This run uses the ASAP7 PDK with modified .lib files. The gates' delay, capacitance and power values were changed, so the results differ from those of the original ASAP7. The other PDK files (.lef, .gds, wire RC) are unchanged.

File: src/rtl/sdram_rd_prefetch.sv
// Read-ahead feeder for the SPI SDRAM read-out slave: fetches words from a wrapping
// address window into a small FIFO and hands one out per rising edge of rd_req.
module sdram_rd_prefetch #(
    parameter int Nbit  = 8,
    parameter int AW    = 22,
    parameter int DEPTH = 4,
    parameter int TMO   = 255
) (
    input  logic                    clk,
    input  logic                    rst,
    input  logic                    addr_load,
    input  logic [AW-1:0]           addr_start,
    input  logic [AW-1:0]           addr_end,
    input  logic                    rd_req,
    output logic                    rd_ok,
    output logic [Nbit-1:0]         data_out,
    output logic                    sd_rd,
    output logic [AW-1:0]           sd_adr,
    input  logic                    sd_ack,
    input  logic                    sd_dv,
    input  logic [Nbit-1:0]         sd_data,
    output logic [$clog2(DEPTH):0]  fifo_cnt,
    output logic                    err_tmo
);
    localparam int PW = $clog2(DEPTH);
    localparam int CW = PW + 1;
    localparam int TW = (TMO < 1) ? 1 : $clog2(TMO + 1);

    typedef enum logic [1:0] {S_IDLE, S_REQ, S_WAIT} state_t;

    state_t          r_state, w_state_nxt;
    logic            r_en;
    logic            r_discard, w_discard_nxt;
    logic            w_push, w_advance, w_tmo_hit, w_pop, w_rd_edge;
    logic [TW-1:0]   r_tmo_cnt;
    logic            r_err_tmo;
    logic [AW-1:0]   r_cur_adr, r_start, r_end;
    logic [Nbit-1:0] r_mem [DEPTH];
    logic [PW-1:0]   r_wr_ptr, r_rd_ptr;
    logic [CW-1:0]   r_fifo_cnt;
    logic            r_rd_req_d, r_pop_pend, r_rd_ok;
    logic [Nbit-1:0] r_data_out;

    function automatic logic [AW-1:0] next_adr(input logic [AW-1:0] cur,
                                               input logic [AW-1:0] first,
                                               input logic [AW-1:0] last);
        return (cur == last) ? first : cur + AW'(1);
    endfunction

    always_ff @(posedge clk) begin
        if (rst) begin
            r_state   <= S_IDLE;
            r_discard <= 1'b0;
        end else begin
            r_state   <= w_state_nxt;
            r_discard <= w_discard_nxt;
        end
    end

    // One read outstanding at most, so "inflight" is simply "not IDLE".
    always_comb begin
        w_state_nxt   = r_state;
        w_discard_nxt = r_discard;
        w_push        = 1'b0;
        w_advance     = 1'b0;
        w_tmo_hit     = 1'b0;
        case (r_state)
            S_IDLE: begin
                if (r_en && !addr_load && (r_fifo_cnt < CW'(DEPTH)))
                    w_state_nxt = S_REQ;
            end
            S_REQ: begin
                if (sd_ack) begin
                    w_state_nxt = S_WAIT;
                    if (addr_load)
                        w_discard_nxt = 1'b1;
                end else if (addr_load) begin
                    w_state_nxt = S_IDLE;
                end
            end
            S_WAIT: begin
                if (sd_dv) begin
                    w_state_nxt   = S_IDLE;
                    w_discard_nxt = 1'b0;
                    if (!r_discard && !addr_load) begin
                        w_push    = 1'b1;
                        w_advance = 1'b1;
                    end
                end else if (r_tmo_cnt == TW'(TMO)) begin
                    w_state_nxt   = S_IDLE;
                    w_discard_nxt = 1'b0;
                    w_tmo_hit     = !addr_load;
                end else if (addr_load) begin
                    w_discard_nxt = 1'b1;
                end
            end
            default: w_state_nxt = S_IDLE;
        endcase
    end

    always_ff @(posedge clk) begin
        if (rst || r_state != S_WAIT || w_state_nxt != S_WAIT)
            r_tmo_cnt <= '0;
        else
            r_tmo_cnt <= r_tmo_cnt + TW'(1);
    end

    always_ff @(posedge clk) begin
        if (rst) begin
            r_en      <= 1'b0;
            r_err_tmo <= 1'b0;
            r_cur_adr <= '0;
        end else if (addr_load) begin
            r_en      <= 1'b1;
            r_err_tmo <= 1'b0;
            r_cur_adr <= addr_start;
        end else begin
            if (w_tmo_hit)
                r_err_tmo <= 1'b1;
            if (w_advance)
                r_cur_adr <= next_adr(r_cur_adr, r_start, r_end);
        end
    end

    always_ff @(posedge clk) begin
        if (addr_load) begin
            r_start <= addr_start;
            r_end   <= addr_end;
        end
    end

    // Pop side: a flush cycle suppresses the pop so the pending request survives it.
    assign w_rd_edge = rd_req && !r_rd_req_d;
    assign w_pop     = r_pop_pend && (r_fifo_cnt != '0) && !addr_load;

    always_ff @(posedge clk) begin
        if (rst) begin
            r_rd_req_d <= 1'b1;
            r_pop_pend <= 1'b0;
            r_rd_ok    <= 1'b0;
        end else begin
            r_rd_req_d <= rd_req;
            r_rd_ok    <= w_pop;
            if (w_pop)
                r_pop_pend <= 1'b0;
            else if (w_rd_edge)
                r_pop_pend <= 1'b1;
        end
    end

    always_ff @(posedge clk) begin
        if (rst || addr_load) begin
            r_wr_ptr   <= '0;
            r_rd_ptr   <= '0;
            r_fifo_cnt <= '0;
        end else begin
            if (w_push)
                r_wr_ptr <= r_wr_ptr + PW'(1);
            if (w_pop)
                r_rd_ptr <= r_rd_ptr + PW'(1);
            if (w_push && !w_pop)
                r_fifo_cnt <= r_fifo_cnt + CW'(1);
            else if (w_pop && !w_push)
                r_fifo_cnt <= r_fifo_cnt - CW'(1);
        end
    end

    always_ff @(posedge clk) begin
        if (w_push)
            r_mem[r_wr_ptr] <= sd_data;
    end

    always_ff @(posedge clk) begin
        if (rst)
            r_data_out <= '0;
        else if (w_pop)
            r_data_out <= r_mem[r_rd_ptr];
    end

    assign sd_rd    = (r_state == S_REQ);
    assign sd_adr   = r_cur_adr;
    assign rd_ok    = r_rd_ok;
    assign data_out = r_data_out;
    assign fifo_cnt = r_fifo_cnt;
    assign err_tmo  = r_err_tmo;

endmodule

File: config.mk
export PLATFORM = asap7
export DESIGN_NAME = sdram_rd_prefetch
export DESIGN_NICKNAME = d
export VERILOG_FILES = /design/src/rtl/sdram_rd_prefetch.sv
export SDC_FILE = /design/constraint.sdc
export NUM_CORES = 1
export LEC_CHECK = 0
export ABC_AREA = 0
export BC_NLDM_LIB_FILES = /design/modified/asap7sc7p5t_AO_RVT_FF_nldm_211120.lib /design/modified/asap7sc7p5t_INVBUF_RVT_FF_nldm_220122.lib /design/modified/asap7sc7p5t_OA_RVT_FF_nldm_211120.lib /design/modified/asap7sc7p5t_SIMPLE_RVT_FF_nldm_211120.lib /design/modified/asap7sc7p5t_SEQ_RVT_FF_nldm_220123.lib
export BUFFER_PORTS_ARGS = -buffer_cell BUFx3_ASAP7_75t_R
export CAP_MARGIN = 0
export CORE_MARGIN = 3
export CORE_UTILIZATION = 50
export CORNER = BC
export CTS_BUF_LIST = BUFx8_ASAP7_75t_R BUFx16f_ASAP7_75t_R
export CTS_CLUSTER_DIAMETER = 20
export CTS_CLUSTER_SIZE = 25
export DETAILED_ROUTE_END_ITERATION = 16
export PLACE_DENSITY = 0.76
export SLEW_MARGIN = 40
export SYNTH_ARGS = -nofsm -noshare
export SYNTH_HDL_FRONTEND = slang
export SYNTH_SLANG_ARGS = --single-unit
File: constraint.sdc
# times in ps, capacitances in fF
create_clock -name clk -period 628 [get_ports clk]
set_clock_uncertainty 15 [all_clocks]
set_input_delay 94.2 -clock clk [delete_from_list [all_inputs] [get_ports clk]]
set_output_delay 94.2 -clock clk [all_outputs]
set_load 1 [all_outputs]
File: asap7_excerpts/config.mk
# Some lines of asap7/config.mk
# A value set with ?= is a default, which the design's own settings replace.
export DONT_USE_CELLS          = *x1p*_ASAP7* *xp*_ASAP7*
export DONT_USE_CELLS          += SDF* ICG*
export IO_PLACER_H             ?= M4
export IO_PLACER_V             ?= M5
export PLACE_DENSITY ?= 0.60
export MIN_ROUTING_LAYER       ?= M2
export MIN_CLK_ROUTING_LAYER   ?= M4
export MAX_ROUTING_LAYER       ?= M7
File: asap7_excerpts/tech.lef
# Some lines of asap7/lef/asap7_tech_1x_201209.lef
LAYER M2
  TYPE ROUTING ;
  DIRECTION HORIZONTAL ;
  WIDTH 0.018 ;
  PITCH 0.045 0.036 ;
END M2
LAYER M3
  TYPE ROUTING ;
  DIRECTION VERTICAL ;
  PITCH 0.036 ;
  WIDTH 0.018 ;
END M3
LAYER M4
  TYPE ROUTING ;
  DIRECTION HORIZONTAL ;
  PITCH 0.048 ;
  WIDTH 0.024 ;
END M4
LAYER M5
  TYPE ROUTING ;
  DIRECTION VERTICAL ;
  PITCH 0.048 ;
  WIDTH 0.024 ;
END M5
LAYER M6
  TYPE ROUTING ;
  DIRECTION HORIZONTAL ;
  PITCH 0.064 ;
  WIDTH 0.032 ;
END M6
LAYER M7
  TYPE ROUTING ;
  DIRECTION VERTICAL ;
  PITCH 0.064 ;
  WIDTH 0.032 ;
  TYPE ROUTING ;
  DIRECTION VERTICAL ;
END M7
# Some lines of asap7/lef/asap7sc7p5t_28_R_1x_220121a.lef
SITE asap7sc7p5t
  CLASS CORE ;
  SIZE 0.054 BY 0.270 ;
END asap7sc7p5t
File: asap7_excerpts/setRC.tcl
# Some lines of asap7/setRC.tcl
# Resistance in kohm and capacitance in fF, per um of wire. Final timing uses extracted values instead.
set_layer_rc -layer M2 -resistance 4.62311E-02 -capacitance 1.84542E-01
set_layer_rc -layer M3 -resistance 3.63251E-02 -capacitance 1.53955E-01
set_layer_rc -layer M4 -resistance 2.03083E-02 -capacitance 1.89434E-01
set_layer_rc -layer M5 -resistance 1.93005E-02 -capacitance 1.71593E-01
set_layer_rc -layer M6 -resistance 1.18619E-02 -capacitance 1.76146E-01
set_layer_rc -layer M7 -resistance 1.25311E-02 -capacitance 1.47030E-01
set_wire_rc -signal -resistance 3.23151E-02 -capacitance 1.73323E-01
set_wire_rc -clock -resistance 5.13971E-02 -capacitance 1.44549E-01
File: asap7_excerpts/modified/cells.lib
/* Modified .lib (not the original ASAP7 values) */
/* An excerpt, not the whole library; the values are the modified ones that the flow read. Cells:
   for some kinds of gate, the type with the most total area after synthesis of run 1. Some cells of
   the worst setup path after layout of run 1 are included. Some of that path's arcs have their
   delay table, with only the index points near the path's slews and loads. Where several tables fit
   an arc's edges, the slowest sets its delay; tables that set no delay on this path are left out.
   The other tables are samples, cut to their first index points. All files have the units and
   conditions of the first. Other cells, attributes and tables are omitted. */
/* /design/modified/asap7sc7p5t_AO_RVT_FF_nldm_211120.lib (modified) */
library (asap7sc7p5t_AO_RVT_FF_nldm_211120) {
  delay_model : table_lookup;
  capacitive_load_unit (1,ff);
  leakage_power_unit : "1pW";
  time_unit : "1ps";
  voltage_unit : "1V";
  input_threshold_pct_fall : 50;
  input_threshold_pct_rise : 50;
  nom_voltage : 0.77;
  output_threshold_pct_fall : 50;
  output_threshold_pct_rise : 50;
  slew_lower_threshold_pct_fall : 10;
  slew_lower_threshold_pct_rise : 10;
  slew_upper_threshold_pct_fall : 90;
  slew_upper_threshold_pct_rise : 90;
  lu_table_template (delay_template_7x7_x1) {
    variable_1 : input_net_transition;
    variable_2 : total_output_net_capacitance;
  }
  power_lut_template (power_template_7x7_x1) {
    variable_1 : input_transition_time;
    variable_2 : total_output_net_capacitance;
  }
  cell (AO21x1_ASAP7_75t_R) {
    area : 0.08748;
    leakage_power () {
      value : 45.1083;
    }
    pin (Y) {
      direction : output;
      function : "(A1 * A2) + (B)";
      timing () {
        related_pin : "B";
        timing_sense : positive_unate;
        timing_type : combinational;
        when : "(!A1 * A2)";
        cell_fall (delay_template_7x7_x1) {
          index_1 ("10, 20, 40, 80");
          index_2 ("0.72, 1.44, 2.88");
          values ( \
            "18.0328, 20.4796, 24.7146", \
            "20.372, 22.8432, 27.1037", \
            "23.9842, 26.5498, 30.8979", \
            "29.3787, 32.0672, 36.5599" \
          );
        }
      }
      internal_power () {
        related_pin : "B";
        when : "(!A1 * !A2)";
        rise_power (power_template_7x7_x1) {
          index_1 ("5, 10, 20");
          index_2 ("0.72, 1.44");
          values ( \
            "0.155704, 0.163029", \
            "0.148228, 0.154255", \
            "0.14385, 0.149314" \
          );
        }
      }
    }
    pin (A1) {
      direction : input;
      capacitance : 0.638608;
    }
    pin (A2) {
      direction : input;
      capacitance : 0.653198;
    }
    pin (B) {
      direction : input;
      capacitance : 0.653497;
    }
  }
}
/* /design/modified/asap7sc7p5t_INVBUF_RVT_FF_nldm_220122.lib (modified) */
library (asap7sc7p5t_INVBUF_RVT_FF_nldm_211120) {
  lu_table_template (delay_template_7x7_x1) {
    variable_1 : input_net_transition;
    variable_2 : total_output_net_capacitance;
  }
  cell (BUFx2_ASAP7_75t_R) {
    area : 0.0729;
    leakage_power () {
      value : 64.3642;
    }
    pin (Y) {
      direction : output;
      function : "A";
    }
    pin (A) {
      direction : input;
      capacitance : 0.640517;
    }
  }
  cell (BUFx3_ASAP7_75t_R) {
    area : 0.08748;
    pin (Y) {
      direction : output;
      function : "A";
      timing () {
        related_pin : "A";
        timing_sense : positive_unate;
        timing_type : combinational;
        cell_fall (delay_template_7x7_x1) {
          index_1 ("5, 10, 20");
          index_2 ("23.04, 46.08");
          values ( \
            "25.5158, 40.5492", \
            "26.8799, 41.92", \
            "29.4764, 44.5007" \
          );
        }
      }
    }
    pin (A) {
      direction : input;
      capacitance : 0.769799;
    }
  }
  cell (INVx1_ASAP7_75t_R) {
    area : 0.04374;
    leakage_power () {
      value : 17.6127;
    }
    pin (Y) {
      direction : output;
      function : "!A";
    }
    pin (A) {
      direction : input;
      capacitance : 0.587996;
    }
  }
  cell (INVx8_ASAP7_75t_R) {
    area : 0.1458;
    pin (Y) {
      direction : output;
      function : "!A";
      timing () {
        related_pin : "A";
        timing_sense : negative_unate;
        timing_type : combinational;
        cell_rise (delay_template_7x7_x1) {
          index_1 ("20, 40, 80");
          index_2 ("11.52, 23.04");
          values ( \
            "7.81944, 11.0006", \
            "10.311, 14.5107", \
            "13.8648, 19.4013" \
          );
        }
      }
    }
    pin (A) {
      direction : input;
      capacitance : 4.4044;
    }
  }
}
/* /design/modified/asap7sc7p5t_OA_RVT_FF_nldm_211120.lib (modified) */
library (asap7sc7p5t_OA_RVT_FF_nldm_211120) {
  lu_table_template (delay_template_7x7_x1) {
    variable_1 : input_net_transition;
    variable_2 : total_output_net_capacitance;
  }
  cell (OA211x2_ASAP7_75t_R) {
    area : 0.11664;
    leakage_power () {
      value : 108.771;
    }
    pin (Y) {
      direction : output;
      function : "(A1 * B * C) + (A2 * B * C)";
      timing () {
        related_pin : "A1";
        timing_sense : positive_unate;
        timing_type : combinational;
        cell_rise (delay_template_7x7_x1) {
          index_1 ("5, 10, 20");
          index_2 ("1.44, 2.88, 5.76");
          values ( \
            "13.5513, 15.5704, 18.9053", \
            "14.5451, 16.4972, 19.8482", \
            "16.4585, 18.458, 21.7963" \
          );
        }
      }
    }
    pin (A1) {
      direction : input;
      capacitance : 0.503284;
    }
    pin (A2) {
      direction : input;
      capacitance : 0.53049;
    }
    pin (B) {
      direction : input;
      capacitance : 0.406426;
    }
    pin (C) {
      direction : input;
      capacitance : 0.415953;
    }
  }
}
/* /design/modified/asap7sc7p5t_SIMPLE_RVT_FF_nldm_211120.lib (modified) */
library (asap7sc7p5t_SIMPLE_RVT_FF_nldm_250407) {
  lu_table_template (delay_template_7x7) {
    variable_1 : input_net_transition;
    variable_2 : total_output_net_capacitance;
  }
  power_lut_template (power_template_7x7) {
    variable_1 : input_transition_time;
    variable_2 : total_output_net_capacitance;
  }
  cell (AND3x1_ASAP7_75t_R) {
    area : 0.08748;
    cell_leakage_power : 29.6619;
    leakage_power () {
      value : 29.6619;
    }
    pin (Y) {
      direction : output;
      function : "(A * B * C)";
      timing () {
        related_pin : "C";
        timing_sense : positive_unate;
        timing_type : combinational;
        cell_rise (delay_template_7x7) {
          index_1 ("20, 40, 80");
          index_2 ("11.52, 23.04");
          values ( \
            "57.2381, 92.2836", \
            "59.6406, 94.6766", \
            "63.0495, 98.2246" \
          );
        }
      }
    }
    pin (A) {
      direction : input;
      capacitance : 0.54879;
    }
    pin (B) {
      direction : input;
      capacitance : 0.514455;
    }
    pin (C) {
      direction : input;
      capacitance : 0.54215;
    }
  }
  cell (FAx1_ASAP7_75t_R) {
    area : 0.20412;
    cell_leakage_power : 71.2607;
    leakage_power () {
      value : 71.2607;
    }
    pin (CON) {
      direction : output;
      function : "(!A * !B) + (!A * !CI) + (!B * !CI)";
      timing () {
        related_pin : "A";
        timing_sense : negative_unate;
        timing_type : combinational;
        cell_rise (delay_template_7x7) {
          index_1 ("5, 10");
          index_2 ("0.72, 1.44, 2.88");
          values ( \
            "9.27043, 11.7652, 16.6998", \
            "10.1643, 12.6674, 17.6167" \
          );
        }
      }
    }
    pin (SN) {
      direction : output;
      function : "(A * B * !CI) + (A * !B * CI) + (!A * B * CI) + (!A * !B * !CI)";
    }
    pin (A) {
      direction : input;
      capacitance : 2.10458;
    }
    pin (B) {
      direction : input;
      capacitance : 2.30924;
    }
    pin (CI) {
      direction : input;
      capacitance : 1.70083;
    }
  }
  cell (NAND2x1_ASAP7_75t_R) {
    area : 0.08748;
    cell_leakage_power : 59.8787;
    leakage_power () {
      value : 59.8787;
    }
    pin (Y) {
      direction : output;
      function : "(!A) + (!B)";
      timing () {
        related_pin : "A";
        timing_sense : negative_unate;
        timing_type : combinational;
        cell_rise (delay_template_7x7) {
          index_1 ("5, 10, 20");
          index_2 ("0.72, 1.44");
          values ( \
            "5.11826, 6.43975", \
            "6.20003, 7.52941", \
            "8.11424, 9.69599" \
          );
        }
      }
    }
    pin (A) {
      direction : input;
      capacitance : 1.26241;
    }
    pin (B) {
      direction : input;
      capacitance : 1.26424;
    }
  }
  cell (NOR2x1_ASAP7_75t_R) {
    area : 0.08748;
    cell_leakage_power : 38.0745;
    leakage_power () {
      value : 38.0745;
    }
    pin (Y) {
      direction : output;
      function : "(!A * !B)";
      timing () {
        related_pin : "B";
        timing_sense : negative_unate;
        timing_type : combinational;
        cell_fall (delay_template_7x7) {
          index_1 ("40, 80, 160");
          index_2 ("0.72, 1.44");
          values ( \
            "12.7836, 16.6944", \
            "16.2917, 21.437", \
            "20.9878, 27.7713" \
          );
        }
      }
      internal_power () {
        related_pin : "B";
        rise_power (power_template_7x7) {
          index_1 ("5, 10, 20");
          index_2 ("0.72, 1.44");
          values ( \
            "0.973238, 0.995729", \
            "0.948231, 0.966883", \
            "0.943812, 0.953276" \
          );
        }
      }
    }
    pin (A) {
      direction : input;
      capacitance : 1.10033;
    }
    pin (B) {
      direction : input;
      capacitance : 1.11523;
    }
  }
  cell (OR3x1_ASAP7_75t_R) {
    area : 0.08748;
    cell_leakage_power : 58.9734;
    leakage_power () {
      value : 58.9734;
    }
    pin (Y) {
      direction : output;
      function : "(A) + (B) + (C)";
      timing () {
        related_pin : "A";
        timing_sense : positive_unate;
        timing_type : combinational;
        cell_rise (delay_template_7x7) {
          index_1 ("5, 10");
          index_2 ("0.72, 1.44, 2.88");
          values ( \
            "7.48915, 9.04958, 11.9743", \
            "8.54415, 10.1066, 13.037" \
          );
        }
      }
    }
    pin (A) {
      direction : input;
      capacitance : 0.555641;
    }
    pin (B) {
      direction : input;
      capacitance : 0.521209;
    }
    pin (C) {
      direction : input;
      capacitance : 0.549328;
    }
  }
  cell (XOR2x2_ASAP7_75t_R) {
    area : 0.16038;
    cell_leakage_power : 99.3636;
    leakage_power () {
      value : 99.3636;
    }
    pin (Y) {
      direction : output;
      function : "(A * !B) + (!A * B)";
      timing () {
        related_pin : "A";
        timing_sense : non_unate;
        timing_type : combinational;
        cell_rise (delay_template_7x7) {
          index_1 ("5, 10");
          index_2 ("1.44, 2.88");
          values ( \
            "29.808, 33.1441", \
            "31.7015, 35.0429" \
          );
        }
      }
    }
    pin (A) {
      direction : input;
      capacitance : 0.876327;
    }
    pin (B) {
      direction : input;
      capacitance : 0.951931;
    }
  }
}
/* /design/modified/asap7sc7p5t_SEQ_RVT_FF_nldm_220123.lib (modified) */
library (asap7sc7p5t_SEQ_RVT_FF_nldm_220123) {
  lu_table_template (delay_template_7x7) {
    variable_1 : input_net_transition;
    variable_2 : total_output_net_capacitance;
  }
  power_lut_template (passive_power_template_7x1) {
    variable_1 : input_transition_time;
  }
  cell (DFFHQNx1_ASAP7_75t_R) {
    area : 0.2916;
    leakage_power () {
      value : 150.698;
    }
    pin (QN) {
      direction : output;
      function : "IQN";
      timing () {
        related_pin : "CLK";
        timing_sense : non_unate;
        timing_type : rising_edge;
        cell_rise (delay_template_7x7) {
          index_1 ("5, 10, 20");
          index_2 ("0.72, 1.44, 2.88");
          values ( \
            "28.6917, 31.5233, 36.153", \
            "30.0286, 32.8264, 37.4614", \
            "32.2079, 35.0412, 39.6701" \
          );
        }
      }
    }
    pin (CLK) {
      direction : input;
      capacitance : 0.464589;
      internal_power () {
        when : "(!D * !QN)";
        fall_power (passive_power_template_7x1) {
          index_1 ("5, 10");
          values ( \
            "0.817531, 0.810932" \
          );
        }
      }
    }
    pin (D) {
      direction : input;
      capacitance : 0.553001;
    }
    ff (IQN,IQNN) {
      clocked_on : "CLK";
      next_state : "!D";
    }
  }
}
(results with the modified .lib)
-- Use of the excerpt's cells after synthesis of run 1
- instances and area (cell ; count ; total area (um^2)):
    DFFHQNx1 ; 129 ; 37.616
    AO21x1 ; 79 ; 6.911
    NOR2x1 ; 76 ; 6.648
    OA211x2 ; 35 ; 4.082
    XOR2x2 ; 24 ; 3.849
    INVx1 ; 63 ; 2.756
    NAND2x1 ; 30 ; 2.624
    OR3x1 ; 29 ; 2.537
    AND3x1 ; 25 ; 2.187
    BUFx2 ; 30 ; 2.187
    BUFx3 ; 5 ; 0.437
    FAx1 ; 1 ; 0.204
    INVx8 ; 1 ; 0.146
    types not in the excerpt (28) ; 167 ; 21.112
    total ; 694 ; 93.297

-- Cell delays on the worst setup path of the routed design of run 1
Loads are pin plus wire capacitance. Wire resistance can move a delay away from a plain table lookup.
- kind: input-to-reg
- input arrival: 94.2 ps
- arc by arc (cell ; arc ; edges ; input wire delay (ps) ; input transition (ps) ; fanout ; output load (fF) ; cell delay (ps) ; arrival at the output (ps)):
    BUFx3 ; A -> Y ; fall -> fall ; 0.1 ; 0.3 ; 36 ; 36.47 ; 19.6 ; 113.9
    INVx8 ; A -> Y ; fall -> rise ; 15.9 ; 77.1 ; 19 ; 16.49 ; 15.2 ; 145.0
    AND5x2 ; B -> Y ; rise -> rise ; 1.0 ; 22.0 ; 18 ; 15.21 ; 55.3 ; 201.3
    AND3x1 ; C -> Y ; rise -> rise ; 4.9 ; 67.2 ; 17 ; 16.79 ; 76.9 ; 283.2
    NOR2x1 ; B -> Y ; rise -> fall ; 1.8 ; 124.6 ; 1 ; 0.92 ; 20.6 ; 305.5
    AO21x1 ; B -> Y ; fall -> fall ; 0.1 ; 27.1 ; 1 ; 0.72 ; 21.6 ; 327.3
- arrival: 327.3 ps
- required time: 655.7 ps
- setup slack: 328.3 ps

(results with the modified .lib)
==> results by group, run 1 <==
Run status
  – Outcome: finished clean

Detailed routing
  – Routed wire per std cell: 2.32 um
  – WL final: 2050 um
  – Via count: 6345
  – M3 WL: 931 um
  – WL M4: 228 um
  – Iter 0 DRT Violations: 200
  – Detail Route Antenna Nets: 0
  – WL M2: 779 um
  – DR pass1 iterations: 4
  – Drc violations: 0
  – Via density: 7.21

Floorplanning
  – Die area: 386 um2
  – # IOs: 94
  – Num rows: 49
  – Initial core utilization: 0.518
  – Core area: 180 um2
  – Die Wd: 19.7 um
  – Die Ht: 19.7 um

Clocking
  – Hold_buf cts: 0
  – Post-CTS setup repair buffer count: 0
  – Root Buffer Master: BUFx8
  – CTS-repair resized insts: 0
  – Clock transition at path regs: 8 ps
  – Htree depth: 4
  – Clock latency on the worst-skew pair: 52 ps
  – Clock sinks: 129
  – Total CTS buffers: 17
  – CTS Buffer Depth: 2
  – TritonCTS clock tree: done

Placement
  – Port bufs: 93
  – Placer's final routability congestion estimate: 0.553
  – Dpl hpwl: 1510 um
  – Placed Area: 101 um2

GRT
  – All-Layer GR Usage: 0.0632
  – First-pass GRT wire length: 3140 um
  – Largest net degree at the start of global routing: 74
  – Grt total ovfl: 0
  – Vias in the first global route: 6016

STA
  – Max Slew Vio Count: 0
  – Rel. slew slack: 0.526
  – Final hold slack: 13.1 ps
  – Setup TNS: 0 ps
  – Setup violations, final: 0
  – Max Freq: 3340 MHz
  – Worst Tran Pin Value: 152 ps
  – Endpoints failing hold: 0
  – Unrepaired setup endpoints after global routing: no
  – Fin crit share: 0.477
  – Minimum clock period: 300 ps

Worst setup path
  – Crit path DAT: 327 ps
  – Startpoint types: input port
  – CP Capture Type: register
  – Classification of the worst setup path: in2reg
  – Reg2reg start: sd_adr[11]$_SDFFE_PP0P_
  – Critical path origin: addr_load
  – Worst Path Max Fanout: 36
  – CP required: 656 ps
  – Flop-to-flop setup slack: 352 ps

Cells and area
  – Design area: 109 um2
  – Fin util: 0.606
  – Commonest non-fill, non-tap cell in the layout: DFFHQNx1
  – Layout Nets: 828
  – Most frequent cells in the layout: DFFHQNx1 (129), BUFx3 (94), AO21x1 (79)
  – N_diodes: 0
  – Share of cells above drive strength 1: 0.366
  – Area Growth Syn to Fin: 17.0%

Pwr
  – Psw: 0.228 mW
  – Logic pwr share: 0.124
  – Pleak: 55.6 nW
  – Clock share of power: 0.508
  – Peak supply drop: 3.14 mV
  – Cell Pwr Density: 9870 nW/um2
  – Sw frac: 0.212
  – Internal power: 0.849 mW
  – Pwr Total: 1.08 mW
  – Reg power frac: 0.369

Logic synthesis
  – Top cells by area, synth: DFFHQNx1 (40%), AO21x1 (7.4%), NOR2x1 (7.1%)
  – Register area share after synthesis: 0.403
  – Ys flop type: DFFHQNx1
  – Synth top area share: 0.403
  – Mapped Avg Cell Area: 0.134 um2
  – Post-synth net total: 753
  – Seq cells post-synth: 129
  – Post-Synthesis Cell Area: 93.3 um2
  – Ys async rst share: 0
  – Synthesis warning total: 1
  – Synthesized instance count: 694
  – Yosys cell types: 41
  – Cell taking the most area after synthesis: DFFHQNx1

Min path
  – HP Class: reg2reg
  – Worst Hold Launch: r_start[9]$_DFFE_PP_

Run
  – Max Cap Viol: 0
==> power groups by stage <==
stage | clock [mW] | combinational [mW] | sequential (mW)
6_report | 0.547 | 0.133 | 0.397
5_1_grt | 0.559 | 0.138 | 0.398
4_1_cts | 0.548 | 0.133 | 0.398
3_5_place_dp | 0 | 0.132 | 0.405
3_3_place_gp | 0 | 0.131 | 0.404
2_1_floorplan | 0 | 0.103 | 0.401
==> cells in the mapped netlist (4+ instances only) <==
| cell type | n |
|---|---|
| AOI21x1 | 9 |
| OA31x2 | 4 |
| AND3x1 | 25 |
| OR4x1 | 10 |
| NAND2x1 | 30 |
| AND2x2 | 22 |
| OA211x2 | 35 |
| OR3x1 | 29 |
| XOR2x2 | 24 |
| DFFHQNx1 | 129 |
| AO21x1 | 79 |
| NOR2x1 | 76 |
| OR2x2 | 17 |
| XNOR2x2 | 23 |
| INVx1 | 63 |
| AND4x1 | 4 |
| BUFx3 | 5 |
| BUFx2 | 30 |
| OAI21x1 | 13 |
| XNOR2x1 | 6 |
| AOI211x1 | 13 |
| OA21x2 | 20 |
==> cells by family after synthesis <==
kind of cell | share of synthesized area
compound gates | 0.221
buf+inv | 0.0658
flops | 0.403
simple gates | 0.216
fa+ha+maj | 0.00219
xor+xnor | 0.0920
==> worst max-delay path, stage by stage <==
cell and delay, ps:
BUFx3 20, INVx8 15, AND5x2 55, AND3x1 77, NOR2x1 21, AO21x1 22
==> final cells by class <==
| class | instances | area [um2] |
|---|---|---|
| clock buffer | 17 | 5.31 |
| clock inverter | 15 | 2.38 |
| sequential | 129 | 37.6 |
| timing repair buffer | 95 | 8.54 |
| inverter | 64 | 2.90 |
| tap | 98 | 2.86 |
| multi-input combinational | 462 | 49.5 |
| fill | 871 | 70.9 |
==> registers in the layout (all words and copies together) (netlist names) <==
name	cells
r_mem	32
r_end	22
r_start	22
sd_adr	22
data_out	8
r_tmo_cnt	8
fifo_cnt	3
r_rd_ptr	2
r_state	2
r_wr_ptr	2
err_tmo	1
r_discard	1
r_en	1
r_pop_pend	1
r_rd_req_d	1
rd_ok	1
==> layer usage <==
layer | part of all wire | track usage | vias to the layer above
M7 | 0 | 0 | -
M6 | 0 | 0 | 0
M5 | 0.051 | 0.0256 | 0
M4 | 0.11 | 0.0297 | 69
M3 | 0.46 | 0.118 | 376
M2 | 0.38 | 0.136 | 3415
M1 | - | - | 2485
==> worst paths after layout <==
check | depth (start not counted) | to
worst max-delay path | 6 | r_mem[1][0]$_DFFE_PP_
worst min-delay path | 1 | r_start[9]$_DFFE_PP_
worst max register to register | 6 | sd_adr[17]$_SDFFE_PP0P_
worst min register to register | 1 | r_start[9]$_DFFE_PP_
==> stage by stage <==
step / setup WS [ps] / instances
after CTS: 333 / 879
after detailed placement: 282 / 847
after global placement: 286 / 847
after floorplan: 340 / 694
after global routing: 325 / 880
final: 328 / 880
Note: power is estimated with default switching activity, not from simulation.
==> run 2: changes to the inputs <==
==> constraint.sdc (replaced) <==
# times in ps, capacitances in fF
create_clock -name clk -period 302 [get_ports clk]
set_clock_uncertainty 15 [all_clocks]
set_input_delay 45.3 -clock clk [delete_from_list [all_inputs] [get_ports clk]]
set_output_delay 45.3 -clock clk [all_outputs]
set_load 1 [all_outputs]
(results with the modified .lib)
==> run 2 against run 1 <==
Net effect: sequential cell count stayed put; total power up 110%; largest cell class unchanged; global-route usage increased by 0.24 points; via count is 4.5% higher.
==> results by group, run 2 (synthesized netlist as in run 1, its figures left out) <==
Pwr
  – Psw: 0.466 mW (+100%)
  – Reg power frac: 0.368 (about the same)
  – Sw frac: 0.207 (-0.00443)
  – Peak supply drop: 8.44 mV (+170%)
  – Pleak: 58.5 nW (+5.2%)
  – Internal power: 1.78 mW (+110%)
  – Cell Pwr Density: 19600 nW/um2 (+99%)
  – Clock share of power: 0.496 (-0.012)
  – Logic pwr share: 0.137 (+0.013)

STA
  – Max Freq: 4090 MHz
  – Rel. slew slack: 0.575 (+0.0487)
  – Minimum clock period: 244 ps
  – Endpoints failing hold: 0 (unchanged)
  – Unrepaired setup endpoints after global routing: no
  – Setup violations, final: 0 (unchanged)
  – Worst Slack Setup Final: 57.6 ps (-271 ps)
  – Max Slew Vio Count: 0 (unchanged)
  – Setup TNS: 0 ps (unchanged)
  – Final hold slack: 1.40 ps (-11.7 ps)
  – Worst Tran Pin Value: 136 ps (-15.6 ps)
  – Fin crit share: 0.809

Floorplanning
  – Core area: 180 um2 (unchanged)
  – Die Wd: 19.7 um (unchanged)
  – Die area: 386 um2 (unchanged)
  – Num rows: 49 (unchanged)
  – Initial core utilization: 0.518 (unchanged)
  – Die Ht: 19.7 um (unchanged)
  – # IOs: 94 (unchanged)

Worst setup path
  – Top delay family on crit path: simple AND/OR/NAND/NOR gates
  – Max incr delay on CP: 46 ps (-31 ps)
  – CP required: 326 ps (-330 ps)
  – Crit path DAT: 268 ps (-59 ps)
  – Worst Path Max Fanout: 11 (-69%)
  – CP Capture Type: register
  – Buffers & Inverters on Critical Path: 1 (-1)
  – Classification of the worst setup path: reg2reg
  – Startpoint types: register
  – Critical-path top delay cell: DFFHQNx1
  – Critical Path, Cell by Cell: XNOR2x2 > AND4x1 > AND4x2 > BUFx3 > AO21x2 > OR2x2 > OA211x2

Detailed routing
  – Routed wire per std cell: 2.20 um (-5.2%)
  – WL final: 2120 um (+3.5%)
  – DR pass1 iterations: 4 (unchanged)
  – Drc violations: 0 (unchanged)
  – Detail Route Antenna Nets: 0 (unchanged)
  – Via density: 6.91 (-4.2%)
  – Iter 0 DRT Violations: 110 (-45%)
  – Via count: 6631 (+4.5%)

Cells and area
  – Commonest non-fill, non-tap cell in the layout: DFFHQNx1
  – Number of flip-flops in the largest register: 32 (unchanged)
  – Area Growth Syn to Fin: 22.8%
  – Top reg by flops: r_mem
  – Layout Nets: 908 (+9.7%)
  – Share of cells above drive strength 1: 0.423 (+0.0577)
  – Most frequent cells in the layout: DFFHQNx1 (129), BUFx3 (105), AO21x1 (79)
  – Design area: 115 um2 (+4.9%)
  – N_diodes: 0 (unchanged)

GRT
  – Vias in the first global route: 6491 (+7.9%)
  – First-pass GRT wire length: 3270 um (+4.0%)
  – All-Layer GR Usage: 0.0656 (+0.00236)
  – Largest net degree at the start of global routing: 106 (+43%)
  – Grt total ovfl: 0 (unchanged)

Clocking
  – Total CTS buffers: 17 (unchanged)
  – TritonCTS clock tree: done
  – Post-CTS setup repair buffer count: 0 (unchanged)
  – Htree depth: 4 (unchanged)
  – Clock transition at path regs: 8 ps (about the same)
  – Clock latency on the worst-skew pair: 54 ps (+2 ps)
  – Clock sinks: 129 (unchanged)
  – Root Buffer Master: BUFx8
  – CTS Buffer Depth: 2 (unchanged)

Placement
  – Pre-CTS setup slack: 51.6 ps (-231 ps)
  – Placer's final routability congestion estimate: 0.563 (+1.8%)
  – Dpl hpwl: 1550 um (+2.9%)
  – Placed Area: 102 um2 (+1.1%)
  – Port bufs: 93 (unchanged)

Run status
  – Outcome: finished clean

Run
  – Max Cap Viol: 0 (unchanged)

Min path
  – HP Class: in2reg
-- run 2: changes by cell type in the layout (fill, tap and decap cells not counted), moves of 2 or more --
| cell | before | now |
|---|---|---|
| INVx6 | 4 | 1 |
| BUFx3 | 94 | 105 |
| BUFx2 | 0 | 69 |
| INVx3 | 0 | 2 |
-- run 2: power groups by stage --
stage | Combinational, mW | Sequential, mW | Clock, mW
finish | 0.307 | 0.826 | 1.11
global route | 0.318 | 0.827 | 1.15
CTS | 0.305 | 0.827 | 1.12
detailed placement | 0.277 | 0.841 | 0
global placement | 0.273 | 0.840 | 0
floorplan | 0.215 | 0.834 | 0
-- run 2: area by class of cell --
| class | instances | area [um2] |
|---|---|---|
| flip-flops and latches | 129 | 37.6 |
| inverters | 64 | 2.90 |
| repair buffers | 175 | 14.4 |
| clock buffers | 17 | 5.31 |
| clock inverters | 15 | 1.95 |
| fillers | 845 | 65.5 |
| well taps | 98 | 2.86 |
| multi-input cells | 462 | 49.5 |
-- run 2: through the flow --
step,utilization,power (mW),instances
2_1_floorplan,-,1.05,694
6_report,0.636,2.25,960
4_1_cts,0.634,2.25,955
5_1_grt,0.636,2.29,960
3_5_place_dp,0.568,1.12,859
3_3_place_gp,0.568,1.11,859
-- run 2: worst min-delay path, cell delays in order --
cell and delay, ps:
BUFx3 10, INVx1 3, AND3x1 10, OA21x2 11
-- run 2: repair_timing --
item	CTS	global route
hold buffers	64	5
resized for setup	0	0
hold endpoints to repair	80	5
-- run 2: path summary, 6_finish.rpt --
path                           from                       to  slack, ps  depth (start not counted)
max          sd_adr[1]$_SDFFE_PP0P_  sd_adr[21]$_SDFFE_PP0P_         58                          7
min                           sd_dv     err_tmo$_SDFFE_PP0P_          1                          4
max reg2reg  sd_adr[1]$_SDFFE_PP0P_  sd_adr[21]$_SDFFE_PP0P_         58                          7
min reg2reg    r_start[4]$_DFFE_PP_     r_start[4]$_DFFE_PP_         13                          1
-- run 2: metal layers --
| metal | wire, um | share of wire | GRT usage |
|---|---|---|---|
| M7 | 0 | 0 | 0 |
| M6 | 0 | 0 | 0 |
| M5 | 99 | 0.047 | 0.0253 |
| M4 | 240 | 0.11 | 0.0305 |
| M3 | 981 | 0.46 | 0.125 |
| M2 | 795 | 0.38 | 0.139 |
